### config.mk
export PLATFORM = ihp-sg13g2
export DESIGN_NAME = servo_pulse_decoder_flat
export DESIGN_NICKNAME = d
export VERILOG_FILES = /design/src/rtl/servo_pulse_if.sv /design/src/rtl/servo_pulse_decoder.sv /design/src/flat_wrapper.sv
export SDC_FILE = /design/constraint.sdc
export NUM_CORES = 1
export LEC_CHECK = 0
export ABC_CLOCK_PERIOD_IN_PS = 5290
export BUFFER_PORTS_ARGS = -buffer_cell sg13g2_buf_2
export CORE_MARGIN = 35
export CORE_UTILIZATION = 46
export DETAILED_ROUTE_END_ITERATION = 10
export GPL_TIMING_DRIVEN = 0
export PLACE_DENSITY = 0.72
export SLEW_MARGIN = 5
export SYNTH_ARGS = -nofsm -noshare
export SYNTH_HDL_FRONTEND = slang
export SYNTH_SLANG_ARGS = --single-unit
export TNS_END_PERCENT = 20
### constraint.sdc
create_clock -name clk -period 5.29 [get_ports clk]
set_input_delay 0.7935 -clock clk [delete_from_list [all_inputs] [get_ports clk]]
set_output_delay 0.7935 -clock clk [all_outputs]
set_load 0.03 [all_outputs]
### src/rtl/servo_pulse_if.sv
// Signal bundle between a servo pulse source and the pulse decoder.
// The source drives pulse_in; the decoder returns the measurement and status.
interface servo_pulse_if;
  logic        pulse_in;
  logic [20:0] width;
  logic [1:0]  direction;
  logic        valid;
  logic        error;
  logic        timeout;

  modport master (
    output pulse_in,
    input  width, direction, valid, error, timeout
  );

  modport slave (
    input  pulse_in,
    output width, direction, valid, error, timeout
  );
endinterface

### src/rtl/servo_pulse_decoder.sv
// Measures the high time of a 1-2 ms servo pulse and decodes it to a direction code.
// A loss-of-signal watchdog forces the neutral code when rising edges stop arriving.
module servo_pulse_decoder #(
  parameter int unsigned CLK_RATE      = 100000000,
  parameter int unsigned MIN_WIDTH     = 80000,
  parameter int unsigned FWD_MAX       = 125000,
  parameter int unsigned REV_MIN       = 175000,
  parameter int unsigned MAX_WIDTH     = 220000,
  parameter int unsigned FRAME_TIMEOUT = 3000000
) (
  input  logic          clk,
  input  logic          rst,
  servo_pulse_if.slave  bus
);

  localparam int unsigned FCNT_W = $clog2(FRAME_TIMEOUT + 1);

  localparam logic [20:0]       MIN_W    = 21'(MIN_WIDTH);
  localparam logic [20:0]       FWD_W    = 21'(FWD_MAX);
  localparam logic [20:0]       REV_W    = 21'(REV_MIN);
  localparam logic [20:0]       MAX_W    = 21'(MAX_WIDTH);
  localparam logic [20:0]       HCNT_MAX = '1;
  localparam logic [FCNT_W-1:0] FT       = FCNT_W'(FRAME_TIMEOUT);

  localparam logic [1:0] DIR_FWD     = 2'd0;
  localparam logic [1:0] DIR_NEUTRAL = 2'd1;
  localparam logic [1:0] DIR_REV     = 2'd2;

  if (CLK_RATE == 0 || MIN_WIDTH > FWD_MAX || FWD_MAX >= REV_MIN ||
      REV_MIN > MAX_WIDTH || MAX_WIDTH >= 2097152) begin : g_param_check
    $error("servo_pulse_decoder: inconsistent width/clock parameters");
  end

  typedef enum logic [1:0] {ARM, IDLE, HIGH} state_t;

  state_t            state, state_next;
  logic              sync1, s, p;
  logic              rise, fall;
  logic [20:0]       hcnt;
  logic [FCNT_W-1:0] fcnt;
  logic              timeout_hit;
  logic              start, count, done;
  logic              in_range;
  logic [1:0]        dir_code;

  logic [20:0] width_q;
  logic [1:0]  direction_q;
  logic        valid_q, error_q, timeout_q;

  // NOTE: the synchronizer resets to 1 so that a pulse already high at reset
  // release never looks like a rising edge; ARM then waits for it to end.
  always_ff @(posedge clk or posedge rst) begin
    if (rst) begin
      sync1 <= 1'b1;
      s     <= 1'b1;
      p     <= 1'b1;
    end else begin
      sync1 <= bus.pulse_in;
      s     <= sync1;
      p     <= s;
    end
  end

  assign rise        = s & ~p;
  assign fall        = ~s & p;
  assign timeout_hit = (fcnt == FT);

  always_ff @(posedge clk or posedge rst) begin
    if (rst) state <= ARM;
    else     state <= state_next;
  end

  // NOTE: every output of this block gets a default first so no path leaves
  // a value unassigned, which would otherwise infer a latch.
  always_comb begin
    state_next = state;
    start      = 1'b0;
    count      = 1'b0;
    done       = 1'b0;
    case (state)
      ARM:  if (!s) state_next = IDLE;
      IDLE: if (rise) begin
        state_next = HIGH;
        start      = 1'b1;
      end
      HIGH: begin
        if (fall) begin
          state_next = IDLE;
          done       = 1'b1;
        end else if (timeout_hit) begin
          state_next = ARM;
        end else if (s) begin
          count = 1'b1;
        end
      end
      default: state_next = ARM;
    endcase
  end

  always_comb begin
    in_range = (hcnt >= MIN_W) && (hcnt <= MAX_W);
    if (hcnt <= FWD_W)      dir_code = DIR_FWD;
    else if (hcnt >= REV_W) dir_code = DIR_REV;
    else                    dir_code = DIR_NEUTRAL;
  end

  // A completed measurement is applied after the watchdog so a fall that
  // coincides with the timeout still lands its Valid and direction.
  // NOTE: state here is updated with <= so every register samples the values
  // from before this edge, independent of statement order.
  always_ff @(posedge clk or posedge rst) begin
    if (rst) begin
      hcnt        <= '0;
      fcnt        <= '0;
      width_q     <= '0;
      direction_q <= DIR_NEUTRAL;
      valid_q     <= 1'b0;
      error_q     <= 1'b0;
      timeout_q   <= 1'b1;
    end else begin
      valid_q <= 1'b0;
      error_q <= 1'b0;

      if (rise)              fcnt <= '0;
      else if (!timeout_hit) fcnt <= fcnt + FCNT_W'(1);

      if (start)                          hcnt <= 21'd1;
      else if (count && hcnt != HCNT_MAX) hcnt <= hcnt + 21'd1;

      if (timeout_hit) begin
        timeout_q   <= 1'b1;
        direction_q <= DIR_NEUTRAL;
      end

      if (done) begin
        width_q <= hcnt;
        if (in_range) begin
          valid_q     <= 1'b1;
          timeout_q   <= 1'b0;
          direction_q <= dir_code;
        end else begin
          error_q <= 1'b1;
        end
      end
    end
  end

  assign bus.width     = width_q;
  assign bus.direction = direction_q;
  assign bus.valid     = valid_q;
  assign bus.error     = error_q;
  assign bus.timeout   = timeout_q;

endmodule

### src/flat_wrapper.sv
// flat-port wrapper written by rule: the top's interface ports become plain ports
module servo_pulse_decoder_flat 
#(
  parameter int unsigned CLK_RATE      = 100000000,
  parameter int unsigned MIN_WIDTH     = 80000,
  parameter int unsigned FWD_MAX       = 125000,
  parameter int unsigned REV_MIN       = 175000,
  parameter int unsigned MAX_WIDTH     = 220000,
  parameter int unsigned FRAME_TIMEOUT = 3000000
)
  (clk, rst, bus_pulse_in, bus_width, bus_direction, bus_valid, bus_error, bus_timeout);
  servo_pulse_if bus_i ();
  input  logic clk;
  input  logic rst;
  input wire logic [$bits(bus_i.pulse_in)-1:0] bus_pulse_in;
  output wire logic [$bits(bus_i.width)-1:0] bus_width;
  output wire logic [$bits(bus_i.direction)-1:0] bus_direction;
  output wire logic [$bits(bus_i.valid)-1:0] bus_valid;
  output wire logic [$bits(bus_i.error)-1:0] bus_error;
  output wire logic [$bits(bus_i.timeout)-1:0] bus_timeout;
  assign bus_i.pulse_in = bus_pulse_in;
  assign bus_width = bus_i.width;
  assign bus_direction = bus_i.direction;
  assign bus_valid = bus_i.valid;
  assign bus_error = bus_i.error;
  assign bus_timeout = bus_i.timeout;
  servo_pulse_decoder #(.CLK_RATE(CLK_RATE), .MIN_WIDTH(MIN_WIDTH), .FWD_MAX(FWD_MAX), .REV_MIN(REV_MIN), .MAX_WIDTH(MAX_WIDTH), .FRAME_TIMEOUT(FRAME_TIMEOUT)) u_core (.clk(clk), .rst(rst), .bus(bus_i));
endmodule
==> results by group, run 1 <==
Run status
  – Status: finished, violations left
  – Failing checks: fanout limit

Global routing
  – First-pass GRT wire length: about 19000 um
  – Total GRT Usage: 4.52%
  – Number of global-route vias before repair: roughly 2900
  – Initial antenna violation count: 0
  – Remaining global-route overflow: 0
  – Largest net degree at the start of global routing: 17

Logic synthesis
  – Mux share of post-synthesis cell area: ~7.4%
  – Syn Area/Cell: approximately 18 um^2
  – Synth cell types: 29
  – Register area share after synthesis: a little over half
  – Complex-gate fraction of the synthesized area: between 8 and 9%
  – Yosys reg bits: 74
  – Most used DFF post-synth: dfrbpq_1
  – XOR/XNOR Fraction of Synth Area: between 4 and 5%
  – Largest family of logic cells by synthesized area: simple AND/OR/NAND/NOR gates
  – Syn Inst Count: roughly 370
  – YS warnings: 1
  – Synth Net Count: ~380
  – Simple-gate share of the synthesized area: 21.5%
  – Netlist Area Pre-Place: 6680 um^2

Clocking
  – Clk buf depth: 2
  – CTS sink cnt: 74
  – Post-CTS Setup Inserts: 0
  – Clk Latency, worst-skew pair: around 0.33 ns
  – TritonCTS clock tree: done
  – Root Buffer: buf_4
  – H-tree Lvls: 4
  – Clock-pin slew on the worst setup and hold paths: 0.03 ns
  – # resized after CTS: 0
  – Hold Buf Count CTS: 0
  – Num CTS Buffers: 17

Setup path
  – R2R depth: 9
  – Worst setup SP type: register
  – Critical Setup Path Class: register to register
  – Critical path fanouts, max: 8
  – CP arrival: around 1.9 ns
  – Critical Path RT: around 5.5 ns
  – Critical Path Sink Type: register

Floorplanning
  – Ports: 29
  – Placeable Area: between 10000 and 15000 um^2
  – DIE HEIGHT: approximately 190 um
  – Starting density of the core: a little under half
  – Total die area: 36300 um^2
  – Well-Tap Cells: 0
  – Row count: 31
  – Die X: 190 um

Place
  – Area of placed instances: a little over 7000 um^2
  – GPL Wtd Cong: approximately 0.47
  – IO buf count: 28
  – Post-DP HPWL: 8960 um

Routing
  – Metal3 routed WL: slightly above 5000 um
  – Top layer used by detailed routing: Metal4
  – Routed wl Metal4: approximately 420 um
  – DRC viols: 0
  – ANT nets after route: 0
  – WL final: between 10000 and 15000 um
  – DR WL/cell: roughly 26 um
  – Drt pass-1 iters: 4
  – Via total after detailed routing: around 2900
  – DR iter-0 viols: ~120
  – Wire length on Metal2: 6320 um
  – Vias per inst: about 6.4

Finish
  – Share of cells above drive strength 1: 12.7%
  – Design Area, Final: between 7000 and 8000 um^2
  – Most common library cell in the layout ignoring fill and taps: dfrbpq_1
  – Commonest non-fill, non-tap cells in the layout: dfrbpq_1, nor2_1, buf_2, buf_1, inv_1
  – # nets final: 447
  – Number of diodes: 0
  – Final Util: 53.6%
  – Area Overhead vs Synth: 12.8%

Timing
  – Slew at the pin closest to its max-slew limit: roughly 0.43 ns
  – Slew headroom: between 80 and 90%
  – Hold Slack: about 0.2 ns
  – Tcrit/Tclk final: 31.5%
  – Fmax: between 0.6 and 0.7 GHz
  – Max-fanout violation count: 1
  – Final Hold Fails: 0
  – Max Slew Vio Count: 0
  – Skew final: roughly 0.0043 ns
  – Final setup TNS: 0 ns
  – Final setup viols: 0
  – Min Tclk post-route: between 1.5 and 2 ns
  – RSZ-0062 raised after global routing: no

Run
  – Max_cap viols: 0

Power
  – Worst VDD drop: around 2.7 mV
  – PD cells: 167 nW/um^2
  – Leakage: ~0.44 uW

Worst hold path
  – Path type of the worst min-delay path: register to register
  – Hold Path Cell Cnt: 0
==> synth_stat cells, drive strengths merged, types with 2 or more instances <==
cell type / n / area (um^2)
nand2: 27 / 196
and4: 5 / 72.6
nor2b: 4 / 36.3
nor3: 16 / 145
mux2: 27 / 492
and2: 16 / 145
nor4: 12 / 152
xor2: 8 / 116
nand2b: 3 / 27.2
dfrbpq: 74 / 3630
buf: 14 / 125
or2: 7 / 63.5
nand4: 13 / 142
o21ai: 16 / 145
a21o: 14 / 178
inv: 24 / 131
xnor2: 13 / 189
a221oi: 4 / 58.1
a22oi: 2 / 21.7
nor2: 38 / 276
a21oi: 17 / 160
nand3: 17 / 154
==> sequential cells by signal (all words and copies together) (netlist names) <==
| name | flops |
|---|---|
| u_core.bus.width | 21 |
| u_core.p | 1 |
| u_core.bus.direction | 2 |
| u_core.state | 2 |
| u_core.fcnt | 22 |
| u_core.bus.timeout | 1 |
| u_core.hcnt | 21 |
| u_core.sync1 | 1 |
| u_core.bus.error | 1 |
| u_core.s | 1 |
| u_core.bus.valid | 1 |
==> per-stage QoR <==
stage | instances | power, uW | setup WS, ns
after global placement | 401 | 884 | 2.46
final | 448 | 1260 | 3.62
after CTS | 448 | 1270 | 3.67
after detailed placement | 425 | 889 | 3.37
after floorplan | 373 | 863 | 3.00
after global routing | 448 | 1300 | 3.52
==> final timing paths <==
check                      slack (ns)            start             endpoint
setup / recovery                 3.62  u_core.hcnt[16]       u_core.hcnt[6]
hold / removal                   0.20     u_core.sync1             u_core.s
setup reg to reg                 3.62  u_core.hcnt[16]       u_core.hcnt[6]
hold reg to reg                  0.20     u_core.sync1             u_core.s
max in group asynchronous        3.76              rst  u_core.bus.width[6]
min in group asynchronous        0.94              rst      u_core.state[1]
==> cell type report <==
type	count	area (um^2)
clock inverter	6	32.7
timing repair buffer	52	428
fill	780	6530
clock buffer	17	392
sequential	74	3630
inverter	24	131
multi-input combinational	261	2800
buffer	14	125
==> routing by layer <==
| metal | global-route usage [%] | vias up |
|---|---|---|
| Metal4 | 0.0239 | 0 |
| Metal2 | 11.6 | 1299 |
| Metal5 | 0 | - |
| Metal3 | 6.90 | 74 |
| Metal1 | - | 1502 |
==> where the power goes <==
| part | switching (uW) | total [uW] | internal (uW) |
|---|---|---|---|
| clock network | 148 | 380 | 231 |
| logic | 40.3 | 68.7 | 28.4 |
| registers | 19.4 | 812 | 792 |
| total | 208 | 1260 | 1050 |
==> critical path: stages (launching register included) <==
cell,delay [ns]
dfrbpq_1,0.19
buf_1,0.17
nand2_1,0.13
nor4_1,0.30
a221oi_1,0.14
buf_2,0.15
buf_2,0.10
buf_1,0.16
a21o_1,0.14
a21oi_1,0.06
==> logic make-up after synthesis <==
kind of cell,after synthesis
simple gates,160
flops,74
compound gates,53
buf+inv,38
mux,27
xor+xnor,21
(Power assumes the default switching activity.)
==> run 2: changes to the inputs <==
Settings changed: ABC_CLOCK_PERIOD_IN_PS 5290 to 1400, PLACE_DENSITY 0.72 to 0.74.
Clock period 5.29 ns to 1.4 ns, I/O delays scaled along.
==> run 2 against run 1 <==
  * The flow still finishes with violations (fanout limit)
  * Maximum frequency rose by 22%
  * First-iteration DRC count increased by 33%
  * Die area did not move
==> results by group, run 2 (same netlist as run 1, synthesis figures left out) <==
Run status
  – Failing checks: fanout limit
  – Status: finished, violations left

Finish
  – # nets final: 473
  – Share of cells above drive strength 1: between 10% and 20%
  – Most common library cell in the layout ignoring fill and taps: dfrbpq_1
  – Seq. cell area: 3650 um^2
  – Area Overhead vs Synth: 18.4%
  – Number of diodes: 0
  – Multi-input gate area: about 2900 um^2
  – Design Area, Final: a little under 8000 um^2
  – Reg with most FFs: u_core.fcnt
  – Final Util: ~56%
  – Flip-flop count of the largest register after layout: 22
  – Commonest non-fill, non-tap cells in the layout: dfrbpq_1, buf_1, nor2_1, buf_2, inv_1
  – Fillers: 730

Timing
  – Max Slew Vio Count: 0
  – Slew headroom: between 80% and 90%
  – Skew final: between 0.004 and 0.005 ns
  – Fmax: between 0.7 and 0.8 GHz
  – Final setup viols: 0
  – Tcrit/Tclk final: 97.3%
  – Min Tclk post-route: 1.36 ns
  – Slew at the pin closest to its max-slew limit: 0.284 ns
  – RSZ-0062 raised after global routing: yes
  – Max-fanout violation count: 1
  – Final worst slack: between 0.03 and 0.04 ns
  – Final Hold Fails: 0

Place
  – GPL Wtd Cong: ~0.49
  – Pre-CTS WS: -0.182 ns
  – IO buf count: 28
  – Area of placed instances: between 7000 and 8000 um^2
  – Post-DP HPWL: 8750 um

Global routing
  – Number of global-route vias before repair: 3062
  – Largest net degree at the start of global routing: 17
  – Remaining global-route overflow: 0
  – First-pass GRT wire length: 19600 um
  – Initial antenna violation count: 0
  – Total GRT Usage: ~4.6%

Routing
  – DR WL/cell: approximately 26 um
  – ANT nets after route: 0
  – DR iter-0 viols: ~150
  – Wire length on Metal2: between 6000 and 7000 um
  – Via total after detailed routing: 3001
  – Routed wl Metal4: around 250 um
  – Drt pass-1 iters: 4
  – Vias per inst: 6.33
  – Metal3 routed WL: between 5000 and 6000 um
  – DRC viols: 0
  – WL final: around 12000 um

Setup path
  – Worst setup SP type: register
  – Critical Path RT: 1.62 ns
  – FF-to-FF setup slack: ~0.037 ns
  – CP arrival: roughly 1.6 ns
  – Critical Setup Path Class: register to register
  – Critical path fanouts, max: 7
  – Critical Path Sink Type: register

Clocking
  – Num CTS Buffers: 17
  – H-tree Lvls: 4
  – Clock-pin slew on the worst setup and hold paths: 0.03 ns
  – TritonCTS clock tree: done
  – Root Buffer: buf_4
  – Clk buf depth: 2
  – CTS sink cnt: 74
  – Clk Latency, worst-skew pair: 0.33 ns

Floorplanning
  – Total die area: 36300 um^2
  – Ports: 29
  – DIE HEIGHT: roughly 190 um
  – Placeable Area: 14100 um^2
  – Row count: 31
  – Starting density of the core: ~47%
  – Well-Tap Cells: 0
  – Die X: 190 um

Run
  – Max_cap viols: 0

Worst hold path
  – Path type of the worst min-delay path: register to register

Power
  – Worst VDD drop: ~7.7 mV
  – PD cells: between 600 and 700 nW/um^2
  – Leakage: roughly 0.43 uW
run 2: path summary, 6_finish.rpt:
| check | startpoint | endpoint | cells past startpoint |
|---|---|---|---|
| min reg2reg | u_core.sync1 | u_core.s | 0 |
| min in group asynchronous | rst | u_core.hcnt[13] | 3 |
| max | u_core.hcnt[2] | u_core.hcnt[15] | 8 |
| max reg2reg | u_core.hcnt[2] | u_core.hcnt[15] | 8 |
| min | u_core.sync1 | u_core.s | 0 |
| max in group asynchronous | rst | u_core.bus.width[18] | 5 |
run 2: report_power, final:
group / switching [uW] / internal, uW / total (uW)
Clock: 561 / 873 / 1430
Combinational: 158 / 118 / 276
Sequential: 71.4 / 3000 / 3070
Total: 790 / 3990 / 4780
run 2: through the flow:
step / setup TNS (ns) / power, uW / hold WS [ns] / std cells
floorplan: 0 / 3260 / 0.184 / 373
global placement: -0.318 / 3330 / 0.188 / 401
detailed placement: -2.32 / 3360 / 0.190 / 424
CTS: -0.0126 / 4790 / 0.201 / 460
global route: -0.187 / 4930 / 0.200 / 474
finish: 0 / 4780 / 0.197 / 474
run 2: worst max-delay path, stage by stage, from the launching register on:
cell and delay (ns):
dfrbpq_1 0.23, nand3_1 0.14, buf_1 0.11, or2_1 0.11, buf_2 0.11, nor4_2 0.11
buf_2 0.16, nand4_1 0.12, mux2_1 0.16
run 2: layer usage:
metal / up-vias / global-route usage [%] / part of all wire [%]
Metal1: 1565 / - / -
Metal2: 1387 / 11.9 / 55
Metal3: 49 / 7.09 / 43
Metal4: 0 / 0 / 2.0
Metal5: - / 0 / 0
run 2: layout make-up:
type / count / area share [%]
Timing Repair Buffer: 78 / 8.60
Buffer: 14 / 1.77
Inverter: 24 / 1.67
Sequential cell: 74 / 46.1
Multi-Input combinational cell: 261 / 36.4
Clock inverter: 6 / 0.413
Clock buffer: 17 / 4.95
run 2: repair_timing:
action / in CTS / in global routing
gates resized for setup: 11 / 29
setup buffers: 12 / 14
setup endpoints to repair: 35 / 27
hold buffers: 1 / 0
pin swaps: 10 / 13
hold endpoints to repair: 1 / 0
==> run 3: changes to the inputs <==
Settings changed: CORE_UTILIZATION 46 to 54, PLACE_DENSITY 0.74 to 0.84.
==> run 3 against run 2 <==
  * The run still ends with fanout limit unresolved
  * Non-clock buffer count shrank 7
  * Power grew 0.35%
  * Global-route usage grew 0.38 points
  * Sequential cell count is the same
  * Register-to-register slack gained 0.02 ns
  * Routed wire length grew 1.4%
  * Critical endpoint is now u_core.fcnt[19]
==> results by group, run 3 (same netlist as run 1, synthesis figures left out) <==
Timing
  – Fmax: between 0.7 and 0.8 GHz
  – Tcrit/Tclk final: a little over nine tenths
  – Slew headroom: 89.3%
  – Max Slew Vio Count: 0
  – Slew at the pin closest to its max-slew limit: 0.269 ns
  – Skew final: between 0.005 and 0.006 ns
  – Min Tclk post-route: between 1 and 1.5 ns
  – Final Hold Fails: 0
  – Max-fanout violation count: 1
  – Final setup viols: 0
  – RSZ-0062 raised after global routing: yes
  – Hold Slack: ~0.21 ns
  – Final worst slack: approximately 0.052 ns

Global routing
  – Number of global-route vias before repair: between 2000 and 3000
  – Remaining global-route overflow: 0
  – Largest net degree at the start of global routing: 17
  – Total GRT Usage: approximately 5.0%
  – First-pass GRT wire length: between 15000 and 20000 um
  – Initial antenna violation count: 0

Place
  – Post-DP HPWL: a little under 9000 um
  – Placed cell count: about 430
  – IO buf count: 28
  – GPL Wtd Cong: between 0.4 and 0.5
  – Pre-CTS WS: -0.160 ns

Worst hold path
  – Path type of the worst min-delay path: register to register

Clocking
  – TritonCTS clock tree: done
  – CTS sink cnt: 74
  – Clock-pin slew on the worst setup and hold paths: ~0.03 ns
  – Clk buf depth: 2
  – Clk Latency, worst-skew pair: about 0.34 ns
  – Root Buffer: buf_4
  – H-tree Lvls: 4
  – Num CTS Buffers: 17

Setup path
  – Critical Setup Path Class: register to register
  – CP arrival: 1.56 ns
  – Critical Path RT: between 1.5 and 2 ns
  – Largest stage delay on the critical path: 0.24 ns
  – Critical path fanouts, max: 8
  – Critical Path Sink Type: register
  – Slowest cell on crit path: and4_2
  – Worst setup SP type: register
  – Crit-path cells: and4_2 > nand4_1 > buf_1 > buf_2 > nor4_2 > xnor2_1 > nor2_1

Routing
  – Metal3 routed WL: a little over 5000 um
  – Wire length on Metal2: 6890 um
  – Via total after detailed routing: approximately 3100
  – DR WL/cell: between 20 and 30 um
  – Vias per inst: 6.63
  – DR iter-0 viols: about 180
  – Drt pass-1 iters: 4
  – ANT nets after route: 0
  – Routed wl Metal4: between 400 and 500 um
  – WL final: approximately 13000 um
  – DRC viols: 0

Power
  – Worst VDD drop: between 10 and 15 mV
  – Leakage: 0.295 uW
  – PD cells: 611 nW/um^2

Finish
  – Reg with most FFs: u_core.fcnt
  – Final cell count without fillers: ~470
  – Fillers: around 530
  – Share of cells above drive strength 1: 20.6%
  – Flip-flop count of the largest register after layout: 22
  – Commonest non-fill, non-tap cells in the layout: dfrbpq_1, buf_1, buf_2, nor2_1, inv_1
  – Number of diodes: 0
  – Most common library cell in the layout ignoring fill and taps: dfrbpq_1
  – # nets final: roughly 470
  – Area Overhead vs Synth: 17.7%

Floorplanning
  – Starting density of the core: a little under three fifths
  – Ports: 29
  – Die X: 181 um
  – Placeable Area: 11700 um^2
  – Row count: 28
  – Well-Tap Cells: 0
  – Total die area: 32800 um^2
  – DIE HEIGHT: around 180 um

Run status
  – Failing checks: fanout limit
  – Status: finished, violations left

Run
  – Max_cap viols: 0
[run 3: per-stage QoR]
| step | instance area (um^2) | TNS, ns | utilization (%) | total power (uW) |
|---|---|---|---|---|
| final | 7860 | 0 | 67.0 | 4800 |
| after global placement | 6930 | -0.0833 | 59.1 | 3330 |
| after global routing | 7860 | -0.114 | 67.0 | 4930 |
| after detailed placement | 7110 | -1.37 | 60.6 | 3360 |
| after CTS | 7660 | -0.00582 | 65.3 | 4800 |
| after floorplan | 6680 | 0 | - | 3260 |
[run 3: path summary, 6_finish.rpt]
kind                       cells past startpoint      startpoint  slack, ns              end
min in group asynchronous                      3             rst       0.28  u_core.hcnt[13]
max reg2reg                                    7  u_core.fcnt[2]       0.05  u_core.fcnt[19]
max in group asynchronous                      5             rst       0.55  u_core.fcnt[18]
min                                            0    u_core.sync1       0.21         u_core.s
max                                            7  u_core.fcnt[2]       0.05  u_core.fcnt[19]
min reg2reg                                    0    u_core.sync1       0.21         u_core.s
[run 3: critical path: cells and delay by family, from the launching register on]
family | cells | cell delay (ns)
buffers and inverters | 2 | 0.27
flip-flops | 1 | 0.23
AND/OR/NAND/NOR | 4 | 0.61
XOR/XNOR | 1 | 0.12
[run 3: timing repair]
action                                 4_1_cts  5_1_grt
hold buffers                                 1        0
setup endpoints to repair                   28       25
resized for setup                           10       29
setup buffers                                7       11
endpoints found under the hold margin        1        0
pin swaps                                    7       10
[run 3: metal layers]
| layer | up-vias | part of all wire (%) | global-route usage, % |
|---|---|---|---|
| Metal1 | 1540 | - | - |
| Metal2 | 1453 | 55 | 12.7 |
| Metal3 | 99 | 41 | 7.58 |
| Metal4 | 2 | 4.0 | 0.275 |
| Metal5 | - | 0.27 | 0 |
[run 3: layout make-up]
| type | count | area (um^2) | area share (%) |
|---|---|---|---|
| Timing Repair Buffer | 71 | 611 | 7.78 |
| Clock inverter | 6 | 32.7 | 0.416 |
| Buffer | 14 | 140 | 1.78 |
| Clock buffer | 17 | 392 | 4.99 |
| Inverter | 24 | 132 | 1.69 |
| Multi-Input combinational cell | 261 | 2900 | 36.9 |
| Sequential cell | 74 | 3650 | 46.5 |
[run 3: where the power goes]
group          internal (uW)  total (uW)  switching, uW
Clock                    874        1440            567
Combinational            120         277            158
Sequential              3000        3080           76.8
Total                   4000        4800            802
